--- config.mk ---
export PLATFORM = ihp-sg13g2
export DESIGN_NAME = ci_issue_sequencer
export DESIGN_NICKNAME = d
export VERILOG_FILES = /design/src/rtl/ci_issue_sequencer.sv
export SDC_FILE = /design/constraint.sdc
export NUM_CORES = 1
export LEC_CHECK = 0
export ABC_AREA = 1
export BUFFER_PORTS_ARGS = -buffer_cell sg13g2_buf_2
export CORE_MARGIN = 20
export CORE_UTILIZATION = 30
export CTS_CLUSTER_DIAMETER = 150
export DETAILED_ROUTE_END_ITERATION = 16
export GPL_ROUTABILITY_DRIVEN = 1
export GPL_TIMING_DRIVEN = 0
export RECOVER_POWER = 100
export SLEW_MARGIN = 20
export SYNTH_ARGS = -nofsm -noshare
export SYNTH_HDL_FRONTEND = slang
export SYNTH_SLANG_ARGS = --single-unit
--- constraint.sdc ---
create_clock -name clock -period 2.2 [get_ports clock]
set_clock_uncertainty 0.2 [all_clocks]
set_input_delay 0.33 -clock clock [delete_from_list [all_inputs] [get_ports clock]]
set_output_delay 0.33 -clock clock [all_outputs]
set_load 0.01 [all_outputs]
--- src/rtl/ci_issue_sequencer.sv ---
// Custom-instruction issue sequencer: buffers operands, issues one per cycle to a fixed-latency unit,
// collects in-order results. Define CI_ISSUE_PERF_EN to add issue/completion/busy counters.
module ci_issue_sequencer #(
    parameter int DATA_W    = 32,
    parameter int OP_DEPTH  = 4,
    parameter int RES_DEPTH = 16,
    parameter int TIMEOUT   = 64
) (
    input  logic              clock,
    input  logic              aclr_n,
    input  logic              clk_en,
    input  logic              in_valid,
    output logic              in_ready,
    input  logic [DATA_W-1:0] in_data,
    output logic              out_valid,
    input  logic              out_ready,
    output logic [DATA_W-1:0] out_data,
    output logic              ci_clk_en,
    output logic              ci_aclr,
    output logic              ci_start,
    output logic [DATA_W-1:0] ci_dataa,
    input  logic [DATA_W-1:0] ci_result,
    input  logic              ci_done,
    output logic              busy,
`ifdef CI_ISSUE_PERF_EN
    output logic [15:0]       perf_issued,
    output logic [15:0]       perf_completed,
    output logic [23:0]       perf_busy_cycles,
`endif
    output logic              err_timeout
);
    localparam int OP_AW  = $clog2(OP_DEPTH);
    localparam int RES_AW = $clog2(RES_DEPTH);
    localparam int CNT_W  = RES_AW + 1;
    localparam int TMO_W  = $clog2(TIMEOUT + 1);

    logic [DATA_W-1:0] op_mem_q  [OP_DEPTH];
    logic [DATA_W-1:0] res_mem_q [RES_DEPTH];

    logic [OP_AW-1:0]  op_wr_q, op_wr_d, op_rd_q, op_rd_d;
    logic [OP_AW:0]    op_cnt_q, op_cnt_d;
    logic [RES_AW-1:0] res_wr_q, res_wr_d, res_rd_q, res_rd_d;
    logic [CNT_W-1:0]  res_cnt_q, res_cnt_d;
    logic [CNT_W-1:0]  outstanding_q, outstanding_d;
    logic [TMO_W-1:0]  tmo_q, tmo_d;
    logic              err_q, err_d;
    logic              aclr_hold_q, aclr_hold_d;
    logic              ci_start_q, ci_start_d;
    logic [DATA_W-1:0] ci_dataa_q, ci_dataa_d;
`ifdef CI_ISSUE_PERF_EN
    logic [15:0]       perf_issued_q, perf_issued_d;
    logic [15:0]       perf_completed_q, perf_completed_d;
    logic [23:0]       perf_busy_q, perf_busy_d;
`endif

    logic op_full, op_push, issue, done_acc, res_pop, abort, credit_ok;

    always_comb begin
        op_full   = (op_cnt_q == (OP_AW+1)'(OP_DEPTH));
        in_ready  = aclr_n && !op_full;
        out_valid = aclr_n && (res_cnt_q != '0);
        busy      = aclr_n && ((op_cnt_q != '0) || (outstanding_q != '0));
        op_push   = clk_en && in_valid && in_ready;
        done_acc  = clk_en && ci_done && (outstanding_q != '0);
        res_pop   = clk_en && out_valid && out_ready;
        // Results in the FIFO plus those still in the unit may never exceed the FIFO size.
        credit_ok = ({1'b0, outstanding_q} + {1'b0, res_cnt_q}) < (CNT_W+1)'(RES_DEPTH);
        abort     = clk_en && (outstanding_q != '0) && !ci_done && (tmo_q == TMO_W'(TIMEOUT - 1));
        issue     = clk_en && (op_cnt_q != '0) && credit_ok && !abort;

        op_wr_d  = op_wr_q + OP_AW'(op_push);
        op_rd_d  = abort ? op_wr_q : op_rd_q + OP_AW'(issue);
        op_cnt_d = abort ? (OP_AW+1)'(op_push)
                         : op_cnt_q + (OP_AW+1)'(op_push) - (OP_AW+1)'(issue);

        res_wr_d  = res_wr_q + RES_AW'(done_acc);
        res_rd_d  = res_rd_q + RES_AW'(res_pop);
        res_cnt_d = res_cnt_q + CNT_W'(done_acc) - CNT_W'(res_pop);

        outstanding_d = abort ? '0 : outstanding_q + CNT_W'(issue) - CNT_W'(done_acc);
        tmo_d         = (done_acc || (outstanding_q == '0) || abort) ? '0 : tmo_q + 1'b1;
        err_d         = err_q || abort;
        aclr_hold_d   = abort;
        ci_start_d    = issue;
        ci_dataa_d    = issue ? op_mem_q[op_rd_q] : ci_dataa_q;
`ifdef CI_ISSUE_PERF_EN
        perf_issued_d    = perf_issued_q + 16'(issue);
        perf_completed_d = perf_completed_q + 16'(done_acc);
        perf_busy_d      = perf_busy_q + 24'(busy);
`endif
    end

    always_ff @(posedge clock) begin
        if (!aclr_n) begin
            op_wr_q       <= '0;
            op_rd_q       <= '0;
            op_cnt_q      <= '0;
            res_wr_q      <= '0;
            res_rd_q      <= '0;
            res_cnt_q     <= '0;
            outstanding_q <= '0;
            tmo_q         <= '0;
            err_q         <= 1'b0;
            aclr_hold_q   <= 1'b1;
            ci_start_q    <= 1'b0;
            ci_dataa_q    <= '0;
`ifdef CI_ISSUE_PERF_EN
            perf_issued_q    <= '0;
            perf_completed_q <= '0;
            perf_busy_q      <= '0;
`endif
        end else if (clk_en) begin
            op_wr_q       <= op_wr_d;
            op_rd_q       <= op_rd_d;
            op_cnt_q      <= op_cnt_d;
            res_wr_q      <= res_wr_d;
            res_rd_q      <= res_rd_d;
            res_cnt_q     <= res_cnt_d;
            outstanding_q <= outstanding_d;
            tmo_q         <= tmo_d;
            err_q         <= err_d;
            aclr_hold_q   <= aclr_hold_d;
            ci_start_q    <= ci_start_d;
            ci_dataa_q    <= ci_dataa_d;
`ifdef CI_ISSUE_PERF_EN
            perf_issued_q    <= perf_issued_d;
            perf_completed_q <= perf_completed_d;
            perf_busy_q      <= perf_busy_d;
`endif
        end
    end

    // Storage arrays need no reset; pointers and counts define what is valid.
    always_ff @(posedge clock) begin
        if (aclr_n && op_push)
            op_mem_q[op_wr_q] <= in_data;
        if (aclr_n && done_acc)
            res_mem_q[res_wr_q] <= ci_result;
    end

    always_comb begin
        out_data    = res_mem_q[res_rd_q];
        ci_clk_en   = clk_en;
        ci_aclr     = !aclr_n || aclr_hold_q;
        ci_start    = aclr_n && clk_en && ci_start_q;
        ci_dataa    = aclr_n ? ci_dataa_q : '0;
        err_timeout = err_q;
`ifdef CI_ISSUE_PERF_EN
        perf_issued      = perf_issued_q;
        perf_completed   = perf_completed_q;
        perf_busy_cycles = perf_busy_q;
`endif
    end

endmodule

Yosys cells after proc, flatten, opt, wreduce, memory -nomap -nowiden

Memory sizes are Yosys's and may differ from the RTL's. A register that Yosys moved wholly into a read port is not among the register bits.
Cells that the tools add are included.

Flip-flop bits (word level): 35
Bits in writable memories: 640
Bits of input ports: 70
Output and inout bits: 71
Word-level logic and storage cells: 73
Memories: 2

Add/subtract/negate cells: 12
$lt $le $gt $ge: 1
Eq/ne operators: 2
Multiplexer cells: 11
Reductions and logical operators: 34

Memories:

| name      | depth | bits a word | read ports | clocked after Yosys merged registers in | write ports | line | text |
|---|---|---|---|---|---|---|---|
| res_mem_q | 16    | 32          | 1          | 1                                       | 1           | 38   | `logic [DATA_W-1:0] res_mem_q [RES_DEPTH];` |
| op_mem_q  | 4     | 32          | 1          | 1                                       | 1           | 37   | `logic [DATA_W-1:0] op_mem_q [OP_DEPTH];` |

Operator list:

| cell                  | count |
|---|---|
| $mux W32              | 1 |
| $logic_and A1 B1 Y1   | 19 |
| $add A5 B1 Y5         | 2 |
| $reduce_bool A5 Y1    | 2 |
| $sub A5 B1 Y5         | 2 |
| $add A4 B1 Y4         | 2 |
| $mux W4               | 2 |
| $add A7 B1 Y7 const B | 1 |
| $eq A7 B6 Y1 const B  | 1 |
| $mux W7               | 1 |
| $add A5 B5 Y6         | 1 |
| $lt A6 B5 Y1 const B  | 1 |
| $logic_not A1 Y1      | 5 |
| $logic_not A5 Y1      | 1 |
| $logic_or A1 B1 Y1    | 5 |
| $mux W5               | 1 |
| $add A2 B1 Y2         | 2 |
| $mux W1               | 4 |
| $add A3 B1 Y3         | 1 |
| $eq A3 B3 Y1 const B  | 1 |
| $mux W3               | 1 |
| $reduce_bool A3 Y1    | 1 |
| $sub A3 B1 Y3         | 1 |
| $mux W2               | 1 |
| $reduce_and A2 Y1     | 1 |

Longest topological paths before layout

Gate-level depths: netlist of run 1.

Depth in word-level cells: 9
Mapped depth: 17
Depth with buffers taken out: 15

Least setup slack after synthesis of run 1

Ideal clock, no wire load.

Path type: input to register
Start point: in aclr_n
End point: reg res_cnt_q[3]
Setup time: 120 ps
Arrival: 1302 ps
Required time: 1880 ps
Slack: 578 ps
Stages on the path: 10
Path buffers: 2
Cell sequence: buf_4 > nand2_2 > nor3_2 > xnor2_1 > and2_2 > buf_8 > nand2_2 > o21ai_1 > nand2_1 > nor2b_2

Longest elaborated chain between the ends: 4

Ends and longest elaborated chain:

| item                              | line | text |
|---|---|---|
| start, declared                   | 10   | `input logic aclr_n,` |
| $logic_and A1 B1 Y1               | 61   | `out_valid = aclr_n && (res_cnt_q != '0);` |
| $logic_and A1 B1 Y1 (2 in series) | 65   | `res_pop = clk_en && out_valid && out_ready;` |
| $sub A5 B1 Y5                     | 78   | `res_cnt_d = res_cnt_q + CNT_W'(done_acc) - CNT_W'(res_pop);` |
| end signal, assigned              | 118  | `res_cnt_q <= res_cnt_d;` |
| end, declared                     | 43   | `logic [CNT_W-1:0] res_cnt_q, res_cnt_d;` |

Parallel ways exist; a longest one is shown, timed or not.
A chain may end at the register's enable or synchronous reset.

==> results.txt, run 1 <==
ratio of cells with drive above 1 in the final layout -> 12.3%
Via density -> 6.15
most common cell after layout, fill and taps aside -> o21ai_1
hold slack -> 0.0363 ns
worst slack at placement -> -0.820 ns
Max clock buf depth -> 3
final worst path period need -> 2.40 ns
worst hold path type -> input pin to register
MaxCap Viol Count -> 0
element type at the critical path start -> register
Max VDD drop -> 0.0210 V
P_sw -> 8.01 mW
clock sinks -> 711
GRT Metal2 Usage -> 22.4%
Clock power frac -> 30.6%
worst path arrival time -> 1.87 ns
Clock Tree Root -> buf_16
Final Core Density -> 39.0%
Yosys reg bits -> 711
global-route wire length before repair -> 264000 µm
Metal4 Track Usage GR -> 1.88%
Slew Limit Fails -> 0
final net count -> 5309
warnings from Yosys -> 1
# setup viols final -> 262
Gate Count Post-Synth -> 3917
grt total ovfl -> 0
status -> complete, but fails checks
worst slew pin tran -> 0.432 ns
pwr/cell area -> 472 nW/µm²
drt drc -> 0
Ports -> 141
Synth Cell Area -> 61800 µm²
gr usage total -> 9.77%
routed wire length -> 190000 µm
Avg Cell Area, Syn -> 15.8 µm²
Cell Chain, Critical Path -> buf_16 > inv_8 > buf_16 > buf_16 > buf_16 > buf_4 > buf_16 > a21oi_1 > o21ai_1 > nand3_1 > a22oi_1 > buf_2
wire length on Metal3 -> 82000 µm
Clk Latency, worst-skew pair -> 0.34 ns
Tapcells -> 0
number of core rows -> 119
routed len/inst -> 36.3 µm
Placeable Area -> 204000 µm²
CP most frequent cell -> buf_16
final critical-path share of the clock period -> 109%
fmax -> 417 MHz
Combinational Power Share -> 15.7%
Ant. Diodes -> 0
Sw Share -> 21.3%
RSZ-0062 raised after global routing -> true
CP top delay family -> buffers and inverters
H-tree depth reported by CTS -> 4
violations in the final reports -> max-fanout violations, negative setup slack
Max Fanout on Critical Path -> 8
gpl congestion -> 0.505
Synth cell types -> 34
CP Capture Type -> primary output
CP Buf/Inv Count -> 8
Power Internal -> 29.6 mW
Most Crowded Layer GR -> Metal2
initial core utilization -> 30.3%
detailed-routing wirelength on Metal2 -> 87300 µm
# port buffers -> 138
max-fanout violation count -> 1
Post-DP HPWL -> 148000 µm
Setup TNS -> -13.02 ns
area grow syn2layout -> 28.8%
DRT antenna net count -> 0
Reg power frac -> 53.7%
Largest stage delay, worst path -> 0.29 ns
worst relative slew slack -> 82.8%
most frequent cells in the layout -> o21ai_1, nand2_1, tiehi
Die Width -> 494 µm
Vias -> 32259
WL Metal4 -> 20100 µm
Initial DRC Count -> 2678
Worst-path clk slew -> 0.03 ns
PnR Total Power -> 37.6 mW
initial antenna violation count -> 0
Seq/Total Area, Yosys -> 56.3%
Req. time, crit path -> 1.67 ns
vias in the first global route -> 31369
leakage -> 8260 nW
CTS tree -> built
critical path class -> register to primary output
PnR worst setup slack -> -0.196 ns
die area -> 244000 µm²
Die H -> 494 µm
TritonCTS Buffers -> 106
First-pass DRT Iterations -> 6
Metal3 Use GR -> 15.5%
final hold violations -> 0
Crit-path slowest cell -> a22oi_1
largest net degree at the start of global routing -> 17
## power by group through the flow
stage          Combinational [mW]  Sequential [mW]  Clock (mW)
5_1_grt                      6.48             20.3        11.9
3_3_place_gp                 4.90             20.3           0
2_1_floorplan                3.22             20.1           0
3_5_place_dp                 5.22             20.3           0
4_1_cts                      5.68             20.2        11.5
6_report                     5.89             20.2        11.5
## logic make-up after synthesis
| logic type | after synthesis | share of synthesized area (%) |
|---|---|---|
| simple gates | 1314 | 16.9 |
| compound gates | 1167 | 17.3 |
| flops | 711 | 56.3 |
| buf+inv | 676 | 8.18 |
| mux | 32 | 0.939 |
| xor+xnor | 16 | 0.376 |
| other cells | 1 | 0.0117 |
## path summary, 6_finish.rpt
check | endpoint | slack [ns] | from | depth (start not counted)
worst max-delay path | out_data[19] | -0.20 | register | 12
worst min-delay path | tmo_q[3] | 0.04 | clk_en | 4
worst max register to register | res_mem_q[5][24] | -0.12 | outstanding_q[2] | 16
worst min register to register | res_mem_q[14][15] | 0.09 | res_mem_q[14][15] | 2
## registers in the layout, summed over array words and instances, names as in the netlist, 2 cells and up, named ones only
| name | flops |
|---|---|
| op_mem_q | 128 |
| res_mem_q | 512 |
| op_rd_q | 2 |
| tmo_q | 7 |
| op_wr_q | 2 |
| res_cnt_q | 5 |
| outstanding_q | 5 |
| op_cnt_q | 3 |
| res_wr_q | 4 |
| ci_dataa_q | 32 |
| res_rd_q | 4 |
## area by class of cell
| cell class | count | area (µm²) |
|---|---|---|
| Clock inverter | 1 | 5.44 |
| Multi-Input combinational cell | 2529 | 22100 |
| Buffer | 329 | 3920 |
| Fill cell | 12647 | 124000 |
| Tie cell | 711 | 5160 |
| Clock buffer | 113 | 5130 |
| Inverter | 340 | 1940 |
| Timing Repair Buffer | 511 | 6550 |
| Sequential cell | 711 | 34800 |
## per-layer routing
| layer | share of wire (%) | up-vias |
|---|---|---|
| Metal2 | 46 | 14975 |
| Metal3 | 43 | 1805 |
| Metal4 | 11 | 77 |
| Metal1 | - | 15402 |
| Metal5 | 0.44 | - |
## through the flow
step,std cells,cell area (µm²)
after global routing,5245,79600
after CTS,5227,79000
after floorplan,4627,67000
after detailed placement,5075,70500
final,5245,79600
after global placement,4765,68200
## cell usage after synthesis
library cell / number / area share [%]
o21ai_1: 865 / 13
tiehi: 1 / 0.012
nor2b_1: 6 / 0.088
a22oi_1: 41 / 0.72
nand2_1: 832 / 9.8
xor2_1: 4 / 0.094
and2_2: 1 / 0.018
a21oi_2: 2 / 0.047
xnor2_1: 12 / 0.28
nor2b_2: 2 / 0.041
buf_16: 2 / 0.15
nand2b_2: 1 / 0.023
nor3_2: 5 / 0.13
dfrbpq_1: 711 / 56
mux2_1: 32 / 0.94
nor3_1: 22 / 0.32
nor2_2: 3 / 0.053
buf_1: 172 / 2.0
a21oi_1: 258 / 3.8
inv_2: 2 / 0.023
inv_4: 1 / 0.018
a21o_1: 1 / 0.021
nand2b_1: 114 / 1.7
buf_4: 38 / 0.89
and2_1: 16 / 0.23
nor2_1: 35 / 0.41
nand3_1: 260 / 3.8
nand3b_1: 2 / 0.041
buf_8: 9 / 0.34
buf_2: 115 / 1.7
inv_8: 4 / 0.12
inv_1: 333 / 2.9
nand2_2: 14 / 0.25
nor4_1: 1 / 0.018
## timing repair
action / 4_1_cts / 5_1_grt
endpoints found under the hold margin: 67 / 1
resized for setup: 478 / 131
pin swaps: 70 / 64
setup endpoints to repair: 257 / 519
hold buffers: 22 / 1
setup buffers: 22 / 18
## worst reg2reg max path: cells and delay by family (launching register included)
kind	cells	stage delay, ns
buffers and inverters	8	0.88
AND/OR/NAND/NOR	7	0.78
flip-flops	1	0.21
AO/OA/AOI/OAI	1	0.13
Note: power is estimated with default switching activity, not from simulation.
==> inputs of run 2 (changes only) <==
CORE_UTILIZATION = 57   (was 30)
CTS_BUF_LIST = sg13g2_buf_4 sg13g2_buf_8   (was default)
PLACE_DENSITY = 0.78   (was default)
SLEW_MARGIN = 5   (was 20)
==> run 2 against run 1 <==
  * The run still ends with max-fanout violations, negative setup slack unresolved
  * Worst hold slack better by 0.015 ns
  * Critical path depth down 1
  * Sequential power about the same
  * Largest power group unchanged
  * Global-route usage up 6.8 points
  * Core utilization up 33 points
  * Register-to-register slack better by 0.04 ns
  * Die area down 44%
  * First-iteration DRC count up 13%
==> results.txt, run 2 (synthesis gave the netlist of run 1 again) <==
CTS tree -> built
worst hold path type -> input pin to register
final net count -> 5329 (+0.38%)
CP Capture Type -> primary output
global-route wire length before repair -> 254000 µm (-3.9%)
Final Non-Filler Cells -> 5265 (+0.38%)
vias in the first global route -> 31351 (-0.057%)
Die Width -> 369 µm (-25%)
# port buffers -> 138 (unchanged)
Post-DP HPWL -> 137000 µm (-7.2%)
worst slack at placement -> -0.591 ns (+0.229 ns)
max-fanout violation count -> 1 (unchanged)
MaxCap Viol Count -> 0 (unchanged)
final worst path period need -> 2.52 ns (+0.124 ns)
H-tree depth reported by CTS -> 4 (unchanged)
Slew Limit Fails -> 0 (unchanged)
most frequent cells in the layout -> o21ai_1, nand2_1, tiehi
wire length on Metal3 -> 82100 µm (+0.20%)
die area -> 136000 µm² (-44%)
Worst-path clk slew -> 0.03 ns (about the same)
Ant. Diodes -> 0 (unchanged)
# setup viols final -> 584 (+120%)
Setup TNS -> -69.52 ns (-56.50 ns)
gr usage total -> 16.6% (+6.8 points)
Max VDD drop -> 0.0194 V (-7.8%)
number of core rows -> 86 (-28%)
Initial DRC Count -> 3029 (+13%)
initial antenna violation count -> 0 (unchanged)
critical path class -> register to primary output
fillcell total -> 4819 (-62%)
Max Fanout on Critical Path -> 7 (-1)
final critical-path share of the clock period -> 115% (+5.6 points)
most common cell after layout, fill and taps aside -> o21ai_1
Clk Latency, worst-skew pair -> 0.40 ns (+0.06 ns)
pwr/cell area -> 427 nW/µm² (-9.6%)
Die H -> 369 µm (-25%)
initial core utilization -> 57.8% (+28 points)
status -> complete, but fails checks
Largest Register -> res_mem_q
Tapcells -> 0 (unchanged)
PnR worst setup slack -> -0.319 ns (-0.124 ns)
WL Metal4 -> 20800 µm (+3.5%)
First-pass DRT Iterations -> 5 (-1)
gpl congestion -> 0.508 (+0.65%)
Ports -> 141 (unchanged)
worst path arrival time -> 1.99 ns (+0.12 ns)
grt total ovfl -> 0 (unchanged)
Via density -> 6.23 (+1.3%)
worst slew pin tran -> 0.444 ns (+0.0115 ns)
max reg flops -> 512 (unchanged)
Clock Tree Root -> buf_8
largest net degree at the start of global routing -> 17 (unchanged)
Placeable Area -> 107000 µm² (-48%)
DRT antenna net count -> 0 (unchanged)
TritonCTS Buffers -> 106 (unchanged)
leakage -> 2350 nW (-71%)
Req. time, crit path -> 1.67 ns (about the same)
routed wire length -> 181000 µm (-4.9%)
RSZ-0062 raised after global routing -> true
Vias -> 32817 (+1.7%)
detailed-routing wirelength on Metal2 -> 75300 µm (-14%)
DP Cell Count -> 5076 (+0.020%)
clock sinks -> 711 (unchanged)
ratio of cells with drive above 1 in the final layout -> 11.9% (-0.37 points)
cell depth of the worst hold path -> 3 (-1)
violations in the final reports -> max-fanout violations, negative setup slack
drt drc -> 0 (unchanged)
area grow syn2layout -> 25.0%
fmax -> 397 MHz (-4.9%)
cell count of the worst reg-to-reg path -> 14 (-2)
Largest regs -> res_mem_q x512, op_mem_q x128, ci_dataa_q x32
final hold violations -> 0 (unchanged)
element type at the critical path start -> register
routed len/inst -> 34.3 µm (-5.3%)
Max clock buf depth -> 3 (unchanged)
worst relative slew slack -> 82.3% (-0.46 points)
## run 2: cell types whose count changed in the layout (fill, tap and decap cells not counted), sizes merged
cell,delta
buf,-6
dlygate4sd3,+26
## run 2: path summary, 6_finish.rpt
path / start / to / slack (ns)
worst max-delay path: register / out_data[11] / -0.32
worst min-delay path: ci_result[8] / res_mem_q[15][8] / 0.05
worst max register to register: outstanding_q[2] / res_mem_q[12][15] / -0.08
worst min register to register: res_mem_q[3][24] / res_mem_q[3][24] / 0.09
## run 2: area by class of cell
cell class	instances	area, µm²	area share, %
Clock buffer	113	2670	3.45
Clock inverter	1	5.44	0.00704
Buffer	324	3880	5.02
Inverter	340	1920	2.48
Multi-Input combinational cell	2529	22000	28.5
Tie cell	711	5160	6.68
Sequential cell	711	34800	45.1
Timing Repair Buffer	536	6780	8.77
## run 2: routing by layer
layer | share of wire (%) | vias up | GRT usage (%)
Metal2 | 42 | 14911 | 35.9
Metal3 | 45 | 2294 | 28.1
Metal4 | 11 | 156 | 2.82
Metal5 | 1.4 | - | 0.509
Metal1 | - | 15456 | -
## run 2: timing repair
item	CTS	global route
endpoints found under the hold margin	179	8
hold buffers	45	3
endpoints found under the setup margin	160	336
setup buffers	28	12
resized for setup	460	114
gates cloned	0	0
pin swaps	75	55
## run 2: critical path, cell delays in order (launching register included)
cell and delay (ns):
dfrbpq_2 0.27, inv_4 0.08, buf_16 0.10, buf_16 0.07
buf_16 0.08, buf_16 0.07, buf_16 0.08, o21ai_1 0.14
nand3_1 0.17, and2_2 0.15, a22oi_1 0.20, buf_2 0.16
## run 2: power breakdown
group,internal (mW),switching (mW)
Clock,3.78,3.35
Combinational,2.33,3.38
Sequential,19.6,0.556
## run 2: through the flow
step           area [µm²]  hold WS (ns)  power (mW)  utilization, %
2_1_floorplan       67000        0.0657        23.4               -
3_3_place_gp        68200        0.0748        25.0            63.8
3_5_place_dp        70500        0.0788        25.4            65.9
4_1_cts             76800       0.00216        32.7            71.9
5_1_grt             77300      0.000793        33.9            72.3
6_report            77300        0.0514        33.0            72.3
